$ cat src/rtl/pipe_pkg.sv
// Shared pipeline definitions for the writeback-port arbiter.
// Register-zero alias, datapath width and arbiter state encoding.
package pipe_pkg;

    localparam logic [4:0] REG_ZERO = 5'd0;
    localparam int         DATA_W   = 32;

    typedef enum logic [1:0] {
        IDLE  = 2'd0,
        HOLD  = 2'd1,
        FORCE = 2'd2
    } arb_state_t;

endpackage

$ cat src/rtl/wb_port_arbiter_if.sv
// Bus bundle around the register-file write port arbiter.
// slave is the arbiter side, master is the pipeline/unit/regfile side.
interface wb_port_arbiter_if;
    import pipe_pkg::*;

    logic              wb_reg_write;
    logic              wb_m2r;
    logic [4:0]        wb_target;
    logic [DATA_W-1:0] wb_address;
    logic [DATA_W-1:0] wb_data;

    logic              lu_valid;
    logic              lu_ready;
    logic [4:0]        lu_target;
    logic [DATA_W-1:0] lu_result;

    logic              rf_we;
    logic [4:0]        rf_waddr;
    logic [DATA_W-1:0] rf_wdata;

    logic              stall_req;
    logic              pend_valid;
    logic [4:0]        pend_target;

    modport slave (
        input  wb_reg_write, wb_m2r, wb_target,
        input  wb_address, wb_data,
        input  lu_valid, lu_target, lu_result,
        output lu_ready,
        output rf_we, rf_waddr, rf_wdata,
        output stall_req, pend_valid, pend_target
    );

    modport master (
        output wb_reg_write, wb_m2r, wb_target,
        output wb_address, wb_data,
        output lu_valid, lu_target, lu_result,
        input  lu_ready,
        input  rf_we, rf_waddr, rf_wdata,
        input  stall_req, pend_valid, pend_target
    );

endinterface

$ cat src/rtl/wb_port_arbiter.sv
// Shares the regfile write port between MEM/WB and the long-latency unit.
// Pipeline wins; a parked result drains into free slots or forces a bubble.
module wb_port_arbiter
    import pipe_pkg::*;
#(
    parameter int STARVE_LIMIT = 4
) (
    input  logic               clk,
    input  logic               rst,
    wb_port_arbiter_if.slave   bus
);

    localparam logic [2:0] LIM_M1 = 3'(STARVE_LIMIT - 1);

    arb_state_t        state;
    logic [2:0]        cnt;
    logic [4:0]        hold_target;
    logic [DATA_W-1:0] hold_data;

    logic              wb_we_eff;
    logic [DATA_W-1:0] wb_wdata;
    logic              pend;
    logic              drain;
    logic              kill;
    logic              capture;

    assign wb_we_eff = bus.wb_reg_write && (bus.wb_target != REG_ZERO);
    assign wb_wdata  = bus.wb_m2r ? bus.wb_data : bus.wb_address;
    assign pend      = (state != IDLE);
    assign drain     = pend && !wb_we_eff;
    assign kill      = pend && wb_we_eff && (bus.wb_target == hold_target);
    assign capture   = (state == IDLE) && bus.lu_valid
                     && (bus.lu_target != REG_ZERO);

    assign bus.lu_ready    = rst && (state == IDLE);
    assign bus.stall_req   = (state == FORCE);
    assign bus.pend_valid  = pend;
    assign bus.pend_target = pend ? hold_target : REG_ZERO;

    // Port mux: pipeline write first, then the parked result; quiet in reset.
    always_comb begin
        bus.rf_we    = 1'b0;
        bus.rf_waddr = REG_ZERO;
        bus.rf_wdata = '0;
        if (rst) begin
            if (wb_we_eff) begin
                bus.rf_we    = 1'b1;
                bus.rf_waddr = bus.wb_target;
                bus.rf_wdata = wb_wdata;
            end else if (pend) begin
                bus.rf_we    = 1'b1;
                bus.rf_waddr = hold_target;
                bus.rf_wdata = hold_data;
            end
        end
    end

    // Hold register: loaded on a handshake with a non-zero target.
    always_ff @(posedge clk or negedge rst) begin
        if (!rst) begin
            hold_target <= REG_ZERO;
            hold_data   <= '0;
        end else if (capture) begin
            hold_target <= bus.lu_target;
            hold_data   <= bus.lu_result;
        end
    end

    // State and starvation counter: count blocked HOLD cycles, then force.
    always_ff @(posedge clk or negedge rst) begin
        if (!rst) begin
            state <= IDLE;
            cnt   <= 3'd0;
        end else begin
            unique case (state)
                IDLE: begin
                    cnt <= 3'd0;
                    if (capture) begin
                        state <= HOLD;
                    end
                end
                HOLD: begin
                    if (drain || kill) begin
                        state <= IDLE;
                        cnt   <= 3'd0;
                    end else begin
                        cnt <= cnt + 3'd1;
                        if (cnt == LIM_M1) begin
                            state <= FORCE;
                        end
                    end
                end
                FORCE: begin
                    if (drain || kill) begin
                        state <= IDLE;
                        cnt   <= 3'd0;
                    end
                end
                default: begin
                    state <= IDLE;
                    cnt   <= 3'd0;
                end
            endcase
        end
    end

endmodule

$ cat src/flat_wrapper.sv
// flat-port wrapper written by rule: the top's interface ports become plain ports
module wb_port_arbiter_flat import pipe_pkg::*;
#(
    parameter int STARVE_LIMIT = 4
)
  (clk, rst, bus_wb_reg_write, bus_wb_m2r, bus_wb_target, bus_wb_address, bus_wb_data, bus_lu_valid, bus_lu_target, bus_lu_result, bus_lu_ready, bus_rf_we, bus_rf_waddr, bus_rf_wdata, bus_stall_req, bus_pend_valid, bus_pend_target);
  wb_port_arbiter_if bus_i ();
  input  logic clk;
  input  logic rst;
  input wire logic [$bits(bus_i.wb_reg_write)-1:0] bus_wb_reg_write;
  input wire logic [$bits(bus_i.wb_m2r)-1:0] bus_wb_m2r;
  input wire logic [$bits(bus_i.wb_target)-1:0] bus_wb_target;
  input wire logic [$bits(bus_i.wb_address)-1:0] bus_wb_address;
  input wire logic [$bits(bus_i.wb_data)-1:0] bus_wb_data;
  input wire logic [$bits(bus_i.lu_valid)-1:0] bus_lu_valid;
  input wire logic [$bits(bus_i.lu_target)-1:0] bus_lu_target;
  input wire logic [$bits(bus_i.lu_result)-1:0] bus_lu_result;
  output wire logic [$bits(bus_i.lu_ready)-1:0] bus_lu_ready;
  output wire logic [$bits(bus_i.rf_we)-1:0] bus_rf_we;
  output wire logic [$bits(bus_i.rf_waddr)-1:0] bus_rf_waddr;
  output wire logic [$bits(bus_i.rf_wdata)-1:0] bus_rf_wdata;
  output wire logic [$bits(bus_i.stall_req)-1:0] bus_stall_req;
  output wire logic [$bits(bus_i.pend_valid)-1:0] bus_pend_valid;
  output wire logic [$bits(bus_i.pend_target)-1:0] bus_pend_target;
  assign bus_i.wb_reg_write = bus_wb_reg_write;
  assign bus_i.wb_m2r = bus_wb_m2r;
  assign bus_i.wb_target = bus_wb_target;
  assign bus_i.wb_address = bus_wb_address;
  assign bus_i.wb_data = bus_wb_data;
  assign bus_i.lu_valid = bus_lu_valid;
  assign bus_i.lu_target = bus_lu_target;
  assign bus_i.lu_result = bus_lu_result;
  assign bus_lu_ready = bus_i.lu_ready;
  assign bus_rf_we = bus_i.rf_we;
  assign bus_rf_waddr = bus_i.rf_waddr;
  assign bus_rf_wdata = bus_i.rf_wdata;
  assign bus_stall_req = bus_i.stall_req;
  assign bus_pend_valid = bus_i.pend_valid;
  assign bus_pend_target = bus_i.pend_target;
  wb_port_arbiter #(.STARVE_LIMIT(STARVE_LIMIT)) u_core (.clk(clk), .rst(rst), .bus(bus_i));
endmodule
$ cat config.mk
export PLATFORM = ihp-sg13g2
export DESIGN_NAME = wb_port_arbiter_flat
export DESIGN_NICKNAME = d
export VERILOG_FILES = /design/src/rtl/pipe_pkg.sv /design/src/rtl/wb_port_arbiter_if.sv /design/src/rtl/wb_port_arbiter.sv /design/src/flat_wrapper.sv
export SDC_FILE = /design/constraint.sdc
export NUM_CORES = 1
export LEC_CHECK = 0
export BUFFER_PORTS_ARGS = -buffer_cell sg13g2_buf_4
export CORE_MARGIN = 35
export CORE_UTILIZATION = 45
export CTS_CLUSTER_DIAMETER = 50
export CTS_CLUSTER_SIZE = 5
export DETAILED_ROUTE_END_ITERATION = 7
export HOLD_SLACK_MARGIN = 0.08
export PLACE_DENSITY = 0.77
export SYNTH_ARGS = -nofsm -noshare
export SYNTH_HDL_FRONTEND = slang
export SYNTH_SLANG_ARGS = --single-unit
export TNS_END_PERCENT = 5
$ cat constraint.sdc
create_clock -name clk -period 2.22 [get_ports clk]
set_input_delay 0.111 -clock clk [delete_from_list [all_inputs] [get_ports clk]]
set_output_delay 0.111 -clock clk [all_outputs]
set_load 0.005 [all_outputs]
Yosys cells after proc, flatten, opt, wreduce, memory -nomap -nowiden:

Cells that the tools add are included.

* bits in registers: 42
* bits of input ports: 111
* output and inout port bits: 46
* logic and storage cells: 44

* $add $sub $neg: 1
* equal/unequal tests: 7
* mux-type cells: 18
* reduce and logical (&&, ||, !) cells: 14

Operators with widths (count)
* $mux W32: 4
* $mux W5: 3
* $reduce_bool A5 Y1: 2
* $mux W2: 4
* $logic_and A1 B1 Y1: 7
* $mux W3: 2
* $pmux W2 S3: 1
* $pmux W3 S2: 1
* $eq A5 B5 Y1: 1
* $ne A2 B1 Y1 const B: 2
* $add A3 B1 Y3 const B: 1
* $eq A3 B2 Y1 const B: 1
* $mux W1: 3
* $ne A3 B1 Y1 const B: 1
* $reduce_and A3 Y1: 1
* $eq A2 B1 Y1 const B: 1
* $eq A2 B2 Y1 const B: 1
* $logic_not A2 Y1: 1
* $reduce_bool A2 Y1: 1
* $logic_not A1 Y1: 1
* $logic_or A1 B1 Y1: 1

Logic depth before layout (Yosys ltp):

Gate-level depths: netlist of the first run.

* depth in word-level cells: 7
* depth in mapped cells: 6
* depth with buffers taken out: 5

Worst setup path before layout of the first run:

OpenSTA, ideal clock, no wires.

* path type: flip-flop to flip-flop
* start: register u_core.state[0]
* end: register u_core.hold_data[10]
* library setup time: 0.122 ns
* arrival time: 0.769 ns
* required time: 2.098 ns
* setup slack: 1.329 ns
* cell stages (with the launch flop): 6
* buffers on the path: 2
* period minus slack after synthesis: 0.891 ns
* cells stage by stage: dfrbpq_1 -> nor2_1 -> and3_1 -> buf_8 -> buf_16 -> mux2_1

* cells in the longest elaborated chain, start to end: 3

Ends and longest elaborated chain
* start: declaration: line wb_port_arbiter.sv:15 `arb_state_t state;`
* start signal: assignment: line wb_port_arbiter.sv:72 `state <= IDLE;`
* start signal: assignment: line wb_port_arbiter.sv:79 `state <= HOLD;`
* start signal: assignment: line wb_port_arbiter.sv:84 `state <= IDLE;`
* $logic_not A2 Y1: line wb_port_arbiter.sv:32 `assign capture = (state == IDLE) && bus.lu_valid`
* $logic_and A1 B1 Y1: line wb_port_arbiter.sv:32
* $logic_and A1 B1 Y1: line wb_port_arbiter.sv:33 `&& (bus.lu_target != REG_ZERO);`
* end signal: assignment: line wb_port_arbiter.sv:65 `hold_data <= bus.lu_result;`
* end: declaration: line wb_port_arbiter.sv:18 `logic [DATA_W-1:0] hold_data;`

Every way passes these cells.
A chain may end at the register's enable or synchronous reset.

Worst setup path after layout of the first run:

* start: register u_core.state[0]
* end: output bus_rf_wdata[19]

* cells in the longest elaborated chain, start to end: 4

Ends and longest elaborated chain
* $reduce_bool A2 Y1: line wb_port_arbiter.sv:29 `assign pend = (state != IDLE);`
* $mux W32: line wb_port_arbiter.sv:50 `end else if (pend) begin`
* $mux W32: line wb_port_arbiter.sv:46 `if (wb_we_eff) begin`
* $mux W32: line wb_port_arbiter.sv:45 `if (rst) begin`
* end: declaration: line flat_wrapper.sv:21 `output wire logic [$bits(bus_i.rf_wdata)-1:0] bus_rf_wdata;`

Every way passes these cells.

==> results of run 1 <==
-- through the flow --
step / setup WS, ns / hold WS [ns] / total power, µW
floorplan: 1.329 / 0.2080 / 1714
global placement: 0.8776 / 0.2892 / 1953
detailed placement: 0.8135 / 0.2865 / 1969
CTS: 0.6796 / 0.08110 / 2342
global route: 0.5297 / 0.2849 / 2436
finish: 0.6727 / 0.2609 / 2326
-- what timing repair did --
| action | 4_1_cts | 5_1_grt |
|---|---|---|
| hold endpoints to repair | 36 | 4 |
| setup buffers | 0 | 0 |
| hold buffers | 36 | 3 |
-- final cells by class --
class / instances / area, µm² / area share, %
repair buffers: 237 / 3206 / 39.57
multi-input cells: 222 / 2642 / 32.60
flip-flops and latches: 42 / 2058 / 25.39
clock buffers: 9 / 130.6 / 1.612
inverters: 6 / 34.47 / 0.4254
clock inverters: 6 / 32.66 / 0.4030
-- state kept, by name (all words and copies together) (netlist names) --
register,count
u_core.state,2
u_core.hold_target,5
u_core.hold_data,32
u_core.cnt,3
-- where the power goes --
group | internal [µW] | total [µW] | switching, µW
Sequential | 1260 | 1340 | 75.7
Combinational | 416 | 662 | 246
Clock | 157 | 327 | 170
Total | 1830 | 2330 | 491
-- Yosys cell counts, drive strengths merged (2+ instances only) --
cell type,n
xor2,2
o21ai,2
xnor2,2
inv,6
nand2b,5
mux2,69
buf,24
nand2,43
nor3,4
dfrbpq,42
a21oi,41
nor2b,3
nor4,4
nand3,35
and2,5
nor2,3
-- layout by cell type, fill, tap and decap left out, types with 3 or more instances in the layout --
master / instances
buf_4: 165
mux2_1: 69
nand2_1: 43
buf_1: 42
dfrbpq_1: 42
a21oi_1: 40
dlygate4sd3_1: 39
nand3_1: 35
inv_1: 11
and2_1: 5
nand2b_1: 4
nor3_1: 4
nor2_1: 3
nor4_2: 3
nor2b_1: 3
-- worst max-delay path, stage by stage (launching register included) --
cell,delay [ns]
dfrbpq_1,0.20
nor2_1,0.07
inv_2,0.08
buf_1,0.15
buf_1,0.17
buf_1,0.19
nand3_1,0.11
a21oi_1,0.11
buf_4,0.13
-- path summary, 6_finish.rpt --
check                           slack (ns)                    to
max in group asynchronous             1.20  u_core.hold_data[15]
worst max-delay path                  0.67      bus_rf_wdata[19]
worst min-delay path                  0.26       u_core.state[0]
worst max register to register        0.88  u_core.hold_data[15]
min in group asynchronous             0.47       u_core.state[0]
worst min register to register        0.32  u_core.hold_data[27]
-- layer usage --
layer	track usage [%]	part of all wire [%]	wire length, µm
Metal2	18.25	56	9565
Metal4	0	1.4	238
Metal3	10.61	43	7293
Metal5	0	0	0
-- logic make-up (layout without fill, tap and decap cells) --
kind of cell	Yosys count	count (layout)	share of synthesized area, %
simple gates	104	104	17.29
xor+xnor	4	4	1.100
compound gates	45	45	7.937
flops	42	42	38.97
buf+inv	30	258	11.00
mux	69	69	23.71
==> reports/metrics.sh, run 1 <==
RUN_STATUS='complete, no violations'
GRT_ANTENNA_BEFORE_REPAIR=0
WL_MM=17.10
SLEW_VIOL_FINAL=0
CTS.REPAIR.RESIZED=0
SETUP_VIOLATIONS_FINAL=0
WORST_IR_DROP_VDD_mV=3.671
GRT_MAX_DEGREE=9
CRIT_TYPE='register to primary output'
REG2REG_DEPTH=5
DETAIL_ROUTE.ITER0.VIOLATIONS=149
PLACE_AREA_UM2=7303
CLK_TRANSITION_REPORTED_PATHS_NS=0.05
FP-ROW-COUNT=27
ROUTE.DETAILED.VIAS_PER_INST=5.546
TRITONCTS_CLOCK_TREE='built'
FLOORPLAN.TAPCELLS=0
STATIC_LEAKAGE_uW=0.2630
YS.FLOP_TYPE='dfrbpq_1'
TIGHTESTPINTRANSITION_NS=0.2618
CTS-ROOT-TO-SINK-BUFFERS=2
DIE_AREA_UM2=31800
CRITICAL_PATH.STARTPOINT_TYPE='register'
SYNTHDOMINANTCELLAREASHARE_PCT=38.97
CRITPATHMAXFANOUT=8
DP_CELLS=468
NUMPORTBUFFERS=156
CLK-INSERTION-DELAY-LATE_NS=0.23
VIA_COUNT=2895
GRT.OVERFLOW.TOTAL=0
DRV.MAX_CAP_VIOLATION_COUNT=0
POST_SYNTHESIS_MEAN_INSTANCE_AREA_UM2=17.96
SYNTH.TOP_CELLS.BY_AREA='dfrbpq_1, mux2_1, a21oi_1'
FIN_UTIL_PCT=73.51
ANTENNA_CELLS_INSERTED=0
FINAL.FILL_COUNT=495
TIMING.SLEW.HEADROOM_PCT=89.56
NUMBER_OF_H_TREE_LEVELS=3
DIE_WIDTH_UM=178.3
NUMCLOCKSINKS=42
MIN-DELAY-START='bus_wb_target[3]'
SYNTH_WARNINGS=1
CLOCK-ROOT-BUFFER='buf_4'
SYNTHTOLAYOUTAREAGROWTH_PCT=53.47
CRITICAL_PATH.STARTPOINT='u_core.state[0]'
FINCLKSKEW_NS=0.004445
GRT_PASS1_WL_MM=24.11
NUMBER_OF_CELLS_ON_THE_WORST_HOLD_PATH=5
PLACE.GP.CONGESTION=0.5790
DRTANTENNAVIOLNETS=0
HOLD_PATH_CLASS='primary input to register'
CRITICAL_PATH.REG2REG.STARTPOINT='u_core.state[0]'
POSTSYNTHCELLCOUNT=294
FINALNONFILLERCELLS=522
SYNTH_NETS=405
WORSTSETUPENDPOINTTYPE='primary output'
POST-ROUTE-PERIOD-UTIL_PCT=69.70
GRT.TOTAL_USAGE_PCT=7.011
NUMCTSBUFFERS=9
FP.COREAREA_UM2=11020
SYNTH_TOP_AREA_CELL='dfrbpq_1'
ARRIVAL_NS=1.44
CRITICAL_PATH_REQUIRED_NS=2.11
YOSYSUNIQUECELLTYPES=27
PIN_COUNT=157
NUM-NETS-FINAL=629
DETAILEDROUTE.FIRSTPASSITERATIONCOUNT=4
SYNTH_SEQ_CELLS=42
INITIAL_UTILIZATION_PCT=47.90
CHIPHEIGHT_UM=178.3
DRC=0
NUMBER_OF_GLOBAL_ROUTE_VIAS_BEFORE_REPAIR=3064
CELLPOWERDENSITY_nW_PER_UM2=287.1
FINALINSTANCEAREA_UM2=8103
POST_SYNTH_INSTANCE_AREA_UM2=5280
HOLD_VIOL_FINAL=0
RSZ_0062_RAISED_AFTER_GLOBAL_ROUTING='no'
DPL.HPWL_MM=14.56
FRACTION_OF_FINAL_LAYOUT_CELLS_WITH_DRIVE_STRENGTH_GREATER_THAN_1_PCT=32.76
FANOUT_VIOLATIONS=0
CLOCK.FMAX_GHz=0.6463
SYNTH_SEQ_AREA_SHARE_PCT=38.97
SETUP_TNS_NS=0
LAYOUT_MIN_CYCLE_TIME_NS=1.547
DRT-WIRELENGTH-PER-CELL_UM=32.75
No activity file was read; power rests on OpenSTA's default activity.
==> run 2, diff against run 1 <==
--- a/config.mk
+++ b/config.mk
@@ -5,6 +5,7 @@
 export SDC_FILE = /design/constraint.sdc
 export NUM_CORES = 1
 export LEC_CHECK = 0
+export ABC_AREA = 1
 export BUFFER_PORTS_ARGS = -buffer_cell sg13g2_buf_4
 export CORE_MARGIN = 35
 export CORE_UTILIZATION = 45
@@ -12,7 +13,7 @@
 export CTS_CLUSTER_SIZE = 5
 export DETAILED_ROUTE_END_ITERATION = 7
 export HOLD_SLACK_MARGIN = 0.08
-export PLACE_DENSITY = 0.77
+export PLACE_DENSITY = 0.76
 export SYNTH_ARGS = -nofsm -noshare
 export SYNTH_HDL_FRONTEND = slang
 export SYNTH_SLANG_ARGS = --single-unit
==> constraint.sdc (replaced) <==
create_clock -name clk -period 1.59 [get_ports clk]
set_input_delay 0.0795 -clock clk [delete_from_list [all_inputs] [get_ports clk]]
set_output_delay 0.0795 -clock clk [all_outputs]
set_load 0.005 [all_outputs]
==> reports/metrics.sh, run 2 <==
CLK-INSERTION-DELAY-LATE_NS=0.23  # about the same
CTS.REPAIR.RESIZED=0  # unchanged
SYNTH_WARNINGS=1  # unchanged
SYNTH_SEQ_AREA_SHARE_PCT=37.49  # -1.5 points
NET-SWITCHING-POWER_uW=1177  # +140%
CRIT_TYPE='register to primary output'
CTS-ROOT-TO-SINK-BUFFERS=2  # unchanged
DRT-WIRELENGTH-PER-CELL_UM=26.73  # -18%
SYNTH_NETS=522  # +29%
GRT_ANTENNA_BEFORE_REPAIR=0  # unchanged
ANTENNA_CELLS_INSERTED=0  # unchanged
TIMING.SLEW.HEADROOM_PCT=89.55  # about the same
TOP_REG_BY_FLOPS='u_core.hold_data'
HOLD_VIOL_FINAL=0  # unchanged
SYNTHDOMINANTCELLAREASHARE_PCT=37.49  # -1.5 points
RSZ_0062_RAISED_AFTER_GLOBAL_ROUTING='no'
DRV.MAX_CAP_VIOLATION_COUNT=0  # unchanged
SYNTH_TOP_AREA_CELL='dfrbpq_1'
NUMPORTBUFFERS=156  # unchanged
NUMBER_OF_GLOBAL_ROUTE_VIAS_BEFORE_REPAIR=3401  # +11%
SEQUENTIALPOWERSHARE_PCT=54.2  # -3.3 points
DETAIL_ROUTE.ITER0.VIOLATIONS=156  # +4.7%
SYNTH.TOP_CELLS.BY_AREA='dfrbpq_1, a21oi_2, nand2_1'
FINALNONFILLERCELLS=643  # +23%
CRITICAL-PATH-MAX-STAGE-DELAY_NS=0.23  # +0.03 ns
CRITICAL_PATH_REQUIRED_NS=1.51  # -0.60 ns
VIA_COUNT=3249  # +12%
DETAILEDROUTE.FIRSTPASSITERATIONCOUNT=4  # unchanged
INTERNAL-POWER_uW=3066  # +67%
ARRIVAL_NS=1.31  # -0.13 ns
DRC=0  # unchanged
SETUP_TNS_NS=0  # unchanged
CLOCK.FMAX_GHz=0.7180
NUMCLOCKSINKS=42  # unchanged
CHIPHEIGHT_UM=180.4  # +1.2%
POWER_FRAC_CLOCK_PCT=11.0  # -3.0 points
TIGHTESTPINTRANSITION_NS=0.2620  # +0.0001421 ns
NUM-NETS-FINAL=750  # +19%
FINAL.FILL_COUNT=582  # +18%
SYNTHTOLAYOUTAREAGROWTH_PCT=56.30
PIN_COUNT=157  # unchanged
POST_SYNTHESIS_MEAN_INSTANCE_AREA_UM2=13.35  # -26%
FINCLKSKEW_NS=0.007098  # +0.002653 ns
FP-ROW-COUNT=28  # +3.7%
WORSTPATHCELLLIST='nor2_2 -> inv_1 -> nand2_2 -> inv_8 -> buf_1 -> nand2_2 -> a21oi_2 -> buf_4'
P_COMB_SHARE_PCT=34.8  # +6.3 points
DRTANTENNAVIOLNETS=0  # unchanged
SLEW_VIOL_FINAL=0  # unchanged
FANOUT_VIOLATIONS=0  # unchanged
TIMING.CRITICAL_PATH.BUF_INV=4  # -1
YOSYSUNIQUECELLTYPES=23  # -15%
DPL.HPWL_MM=14.63  # +0.48%
DIE_WIDTH_UM=180.4  # +1.2%
SETUP_VIOLATIONS_FINAL=0  # unchanged
WIRELENGTH_METAL2_MM=9.665  # +1.0%
CLOCK-ROOT-BUFFER='buf_4'
ROUTE.DETAILED.VIAS_PER_INST=5.053  # -8.9%
MOSTFREQUENTLAYOUTCELLS='buf_4, nand2_1, inv_1, buf_1, dfrbpq_1'
CRITPATHTOPFAMILY='buffers and inverters'
TIMING.CRITICAL_PATH.SLOWEST_STAGE_CELL='buf_1'
GRT.TOTAL_USAGE_PCT=6.954  # -0.058 points
GRT_MAX_DEGREE=9  # unchanged
CLK_TRANSITION_REPORTED_PATHS_NS=0.05  # about the same
FRACTION_OF_FINAL_LAYOUT_CELLS_WITH_DRIVE_STRENGTH_GREATER_THAN_1_PCT=36.70  # +3.9 points
FLOORPLAN.TAPCELLS=0  # unchanged
TRITONCTS_CLOCK_TREE='built'
YS.FLOP_TYPE='dfrbpq_1'
CTS_SETUP_BUFFERS=0  # unchanged
METAL4_LENGTH_UM=182  # -24%
DIE_AREA_UM2=32560  # +2.4%
TIMING.CRITICAL_PATH.MODE_CELL='nand2_2'
DETAILROUTE.WIRELENGTH.METAL3_MM=7.339  # +0.63%
INITIAL_UTILIZATION_PCT=46.97  # -0.93 points
RUN_STATUS='complete, no violations'
MULTIINPUTGATEAREA_UM2=2845  # +7.7%
CRITICAL_PATH.STARTPOINT_TYPE='register'
WL_MM=17.19  # +0.53%
WORSTSETUPENDPOINTTYPE='primary output'
HOLD_PATH_CLASS='primary input to register'
NUMCTSBUFFERS=9  # unchanged
MOSTFREQUENTLAYOUTCELL='buf_4'
CRITPATHMAXFANOUT=8  # unchanged
DP_CELLS=590  # +26%
POST_SYNTH_INSTANCE_AREA_UM2=5489  # +4.0%
GRT.OVERFLOW.TOTAL=0  # unchanged
GRT_PASS1_WL_MM=25.33  # +5.1%
WORST_IR_DROP_VDD_mV=5.533  # +51%
NETLIST_TOP_CELLS_COUNT='nand2_1, inv_1, dfrbpq_1'
YOSYS.CELL_COUNT.TOP_TYPE='nand2_1'
SYNTH_SEQ_CELLS=42  # unchanged
POST-LAYOUT-TOTAL-POWER_uW=4243  # +82%
LAYOUT.AREA.SEQ_UM2=2058  # unchanged
REG_TOP3='u_core.hold_data x32, u_core.hold_target x5, u_core.cnt x3'
FP.COREAREA_UM2=11680  # +6.0%
NUMBER_OF_H_TREE_LEVELS=3  # unchanged
PLACE.GP.CONGESTION=0.5768  # -0.38%
SWITCHING_SHARE_PCT=27.73  # +6.6 points
LAYOUT_MIN_CYCLE_TIME_NS=1.393
CELLPOWERDENSITY_nW_PER_UM2=494.6  # +72%
POSTSYNTHCELLCOUNT=411  # +40%
STATIC_LEAKAGE_uW=0.2665  # +1.3%
POST-ROUTE-PERIOD-UTIL_PCT=87.60
LARGEST_REGISTER_FF_COUNT=32  # unchanged
## run 2: cell types whose count changed in the layout (fill, tap and decap cells not counted), moves of 4 or more
cell / before / now
a21oi_2: 1 / 30
and2_1: 5 / 0
buf_2: 0 / 4
inv_1: 11 / 50
mux2_1: 69 / 0
nand2_1: 43 / 52
nand2_2: 0 / 32
nand2b_1: 4 / 32
nand3_1: 35 / 4
nand4_1: 0 / 8
nor2_1: 3 / 15
nor2b_1: 3 / 36
o21ai_1: 2 / 37
## run 2: power groups by stage
stage | sequential [µW] | clock (µW) | combinational [µW]
global placement | 2310 | 0 | 1390
global route | 2330 | 516 | 1650
floorplan | 2260 | 0 | 891
CTS | 2300 | 477 | 1500
finish | 2300 | 467 | 1480
detailed placement | 2320 | 0 | 1420
## run 2: kinds of logic (layout without fill, tap and decap cells)
kind of cell / after synthesis / count (layout) / synth area share, %
buffers and inverters: 72 / 304 / 10.68
xor gates and xnor gates: 5 / 5 / 1.322
DFF: 42 / 42 / 37.49
AOI/OAI and AO/OA: 105 / 105 / 20.33
and+or+nand+nor: 187 / 187 / 30.18
## run 2: stage by stage
step           area (µm²)  worst slack, ns  hold WS [ns]  utilization [%]
2_1_floorplan        5489           0.7192        0.1765                -
3_3_place_gp         7795           0.4987        0.2527            66.71
3_5_place_dp         7795           0.4284        0.2567            66.71
4_1_cts              8578           0.1661        0.1986            73.42
5_1_grt              8578          0.06355        0.2111            73.42
6_report             8578           0.1972        0.2137            73.42
## run 2: path summary, 6_finish.rpt
path / startpoint / endpoint / slack [ns] / cells after the start
worst max-delay path: u_core.state[1] / bus_rf_wdata[10] / 0.20 / 8
worst min-delay path: bus_wb_reg_write / u_core.state[1] / 0.21 / 5
worst max register to register: u_core.state[1] / u_core.cnt[0] / 0.50 / 6
worst min register to register: u_core.hold_data[31] / u_core.hold_data[31] / 0.29 / 2
max in group asynchronous: rst / u_core.hold_data[21] / 0.43 / 5
min in group asynchronous: rst / u_core.hold_target[0] / 0.41 / 2
## run 2: final cells by class
type / instances / share of cell area (%)
Inverter: 46 / 3.088
Clock buffer: 9 / 1.523
Clock inverter: 6 / 0.3807
Timing Repair Buffer: 243 / 37.86
Multi-Input combinational cell: 297 / 33.16
Sequential cell: 42 / 23.98
## run 2: routing by layer
metal	up-vias	share of wire, %	GRT usage (%)
Metal5	-	0	0
Metal4	0	1.1	0
Metal3	43	43	10.54
Metal2	1406	56	18.07
Metal1	1800	-	-
## run 2: repair_timing
action                                  in CTS  in global routing
endpoints found under the setup margin       0                  0
hold endpoints to repair                    39                  0
hold buffers                                38                  0
## run 2: tightest hold or removal path, stage by stage
cell	delay [ns]
buf_4	0.06
nand2_2	0.05
nand2_2	0.10
nand3_1	0.07
nand2_1	0.05
==> run 3, diff against run 2 <==
--- a/config.mk
+++ b/config.mk
@@ -7,13 +7,15 @@
 export LEC_CHECK = 0
 export ABC_AREA = 1
 export BUFFER_PORTS_ARGS = -buffer_cell sg13g2_buf_4
+export CELL_PAD_IN_SITES_DETAIL_PLACEMENT = 0
+export CELL_PAD_IN_SITES_GLOBAL_PLACEMENT = 2
 export CORE_MARGIN = 35
-export CORE_UTILIZATION = 45
+export CORE_UTILIZATION = 28
 export CTS_CLUSTER_DIAMETER = 50
 export CTS_CLUSTER_SIZE = 5
 export DETAILED_ROUTE_END_ITERATION = 7
 export HOLD_SLACK_MARGIN = 0.08
-export PLACE_DENSITY = 0.76
+export PLACE_DENSITY_LB_ADDON = 0.1
 export SYNTH_ARGS = -nofsm -noshare
 export SYNTH_HDL_FRONTEND = slang
 export SYNTH_SLANG_ARGS = --single-unit
==> reports/metrics.sh, run 3 (synthesis gave the netlist of run 2 again) <==
NUMBER_OF_H_TREE_LEVELS=3  # unchanged
DIE_WIDTH_UM=210.0  # +16%
CLOCK.FMAX_GHz=0.7485  # +4.3%
HOLD_PATH_CLASS='primary input to register'
HOLD_VIOL_FINAL=0  # unchanged
CRITPATHTOPFAMILY='buffers and inverters'
NUMPORTBUFFERS=156  # unchanged
SETUP_VIOLATIONS_FINAL=0  # unchanged
DRC=0  # unchanged
LAYOUT_MIN_CYCLE_TIME_NS=1.336  # -0.05684 ns
CLK-INSERTION-DELAY-LATE_NS=0.17  # -0.06 ns
PLACE.GP.CONGESTION=0.5564  # -3.5%
DETAIL_ROUTE.ITER0.VIOLATIONS=77  # -51%
CTS-ROOT-TO-SINK-BUFFERS=2  # unchanged
MOSTFREQUENTLAYOUTCELL='buf_4'
CRITPATHMAXFANOUT=8  # unchanged
LARGEST_REGISTER_FF_COUNT=32  # unchanged
NUMBER_OF_GLOBAL_ROUTE_VIAS_BEFORE_REPAIR=3557  # +4.6%
CRITICAL_PATH.REG2REG.STARTPOINT='u_core.state[0]'
WL_MM=17.34  # +0.91%
STATIC_LEAKAGE_uW=0.7188  # +170%
CTS.REPAIR.RESIZED=0  # unchanged
REG_TOP3='u_core.hold_data x32, u_core.hold_target x5, u_core.cnt x3'
SYNTHTOLAYOUTAREAGROWTH_PCT=55.27
MOSTFREQUENTLAYOUTCELLS='buf_4, nand2_1, inv_1, buf_1, dfrbpq_1'
FANOUT_VIOLATIONS=0  # unchanged
ANTENNA_CELLS_INSERTED=0  # unchanged
ARRIVAL_NS=1.26  # -0.05 ns
GRT_MAX_DEGREE=9  # unchanged
WORSTPATHCELLLIST='nor2_2 -> inv_1 -> nand2_2 -> inv_8 -> buf_1 -> nand2_2 -> a21oi_2 -> buf_4'
INITIAL_UTILIZATION_PCT=28.88  # -18 points
CELLPOWERDENSITY_nW_PER_UM2=526.6  # +6.5%
FINAL.HOLD.WORST_SLACK_NS=0.09085  # -0.1228 ns
DRV.MAX_CAP_VIOLATION_COUNT=0  # unchanged
FINCLKSKEW_NS=0.001965  # -0.005132 ns
CRIT_TYPE='register to primary output'
RSZ_0062_RAISED_AFTER_GLOBAL_ROUTING='no'
TIGHTESTPINTRANSITION_NS=0.3118  # +0.04987 ns
FP-ROW-COUNT=36  # +29%
PIN_COUNT=157  # unchanged
DRTANTENNAVIOLNETS=0  # unchanged
TIMING.SLEW.HEADROOM_PCT=87.56  # -2.0 points
GRT.TOTAL_USAGE_PCT=5.211  # -1.7 points
FRACTION_OF_FINAL_LAYOUT_CELLS_WITH_DRIVE_STRENGTH_GREATER_THAN_1_PCT=37.95  # +1.2 points
CRITICAL_PATH.STARTPOINT_TYPE='register'
CRITICAL-PATH-MAX-STAGE-DELAY_NS=0.23  # about the same
DIE_AREA_UM2=44100  # +35%
SLEW_VIOL_FINAL=0  # unchanged
FP.COREAREA_UM2=19010  # +63%
DETAILEDROUTE.FIRSTPASSITERATIONCOUNT=4  # unchanged
TOP_REG_BY_FLOPS='u_core.hold_data'
TIMING.CRITICAL_PATH.MODE_CELL='nand2_2'
RR_ENDPOINT='u_core.hold_data[9]'
TIMING.CRITICAL_PATH.BUF_INV=4  # unchanged
ROUTE.DETAILED.VIAS_PER_INST=4.937  # -2.3%
DRT-WIRELENGTH-PER-CELL_UM=27.31  # +2.2%
DPL.HPWL_MM=15.39  # +5.2%
CRITICAL_PATH.STARTPOINT='u_core.state[0]'
FLOORPLAN.TAPCELLS=0  # unchanged
NUMCTSBUFFERS=9  # unchanged
POST-ROUTE-PERIOD-UTIL_PCT=84.03  # -3.6 points
RUN_STATUS='complete, no violations'
WORSTSETUPENDPOINT='bus_rf_wdata[29]'
POSTCTSHOLDBUFS=25  # -34%
WORST_IR_DROP_VDD_mV=7.738  # +40%
CLOCK-ROOT-BUFFER='buf_8'
REG2REG_DEPTH=5  # -1
SETUP_TNS_NS=0  # unchanged
VIA_COUNT=3135  # -3.5%
WORSTSETUPENDPOINTTYPE='primary output'
GRT_PASS1_WL_MM=25.62  # +1.1%
NUMCLOCKSINKS=42  # unchanged
TIMING.CRITICAL_PATH.SLOWEST_STAGE_CELL='buf_1'
CHIPHEIGHT_UM=210.0  # +16%
TRITONCTS_CLOCK_TREE='built'
CTS_SETUP_BUFFERS=0  # unchanged
CRITICAL_PATH_REQUIRED_NS=1.51  # about the same
REGTOREGSETUPSLACK_NS=0.41  # -0.09 ns
GRT_ANTENNA_BEFORE_REPAIR=0  # unchanged
CLK_TRANSITION_REPORTED_PATHS_NS=0.03  # -0.02 ns
GRT.OVERFLOW.TOTAL=0  # unchanged
NUM-NETS-FINAL=742  # -1.1%
TIMING.CRITICAL_PATH.DEPTH=8  # unchanged
## run 3: cell types whose count changed in the layout (fill, tap and decap cells not counted)
cell	before	now
buf_8	0	10
dlygate4sd3_1	38	26
buf_2	4	7
buf_1	45	44
buf_4	165	157
## run 3: worst min-delay path by stage
stage               cells after the start                    to              start  slack [ns]
floorplan                               0         u_core.cnt[0]                rst        0.18
global placement                        3  u_core.hold_data[21]  bus_lu_result[21]        0.26
detailed placement                      3  u_core.hold_data[16]  bus_lu_result[16]        0.26
CTS                                     3  u_core.hold_data[14]  bus_lu_result[14]        0.08
global route                            3   u_core.hold_data[3]   bus_lu_result[3]        0.08
finish                                  3  u_core.hold_data[14]  bus_lu_result[14]        0.09
## run 3: layout make-up
type	count	area, µm²
Multi-Input combinational cell	297	2845
Clock buffer	9	212.3
Inverter	46	264.9
Clock inverter	6	32.66
Sequential cell	42	2058
Fill cell	1205	10490
Timing Repair Buffer	235	3110
## run 3: tightest hold or removal path: cells and delay by family
family	cells	cell delay [ns]
buf+inv	2	0.09
compound gates	1	0.06
## run 3: power breakdown
group	switching, µW	internal [µW]	total, µW
clock	280	427	708
sequential	211	2090	2300
combinational	707	769	1480
## run 3: per-layer routing
metal | vias to the layer above | GRT usage [%] | wire length (µm)
Metal4 | 0 | 0 | 16
Metal3 | 8 | 9.348 | 8406
Metal2 | 1340 | 11.70 | 8921
Metal1 | 1787 | - | -
Metal5 | - | 0 | 0
## run 3: stage by stage
step	util [%]	total power, µW	worst slack, ns	area (µm²)	std cells
after global routing	44.84	4769	0.1030	8522	635
after detailed placement	41.31	3785	0.3739	7853	594
after floorplan	-	3153	0.7192	5489	411
final	44.84	4488	0.2540	8522	635
after CTS	44.75	4549	0.2124	8506	634
after global placement	41.31	3760	0.4509	7853	594
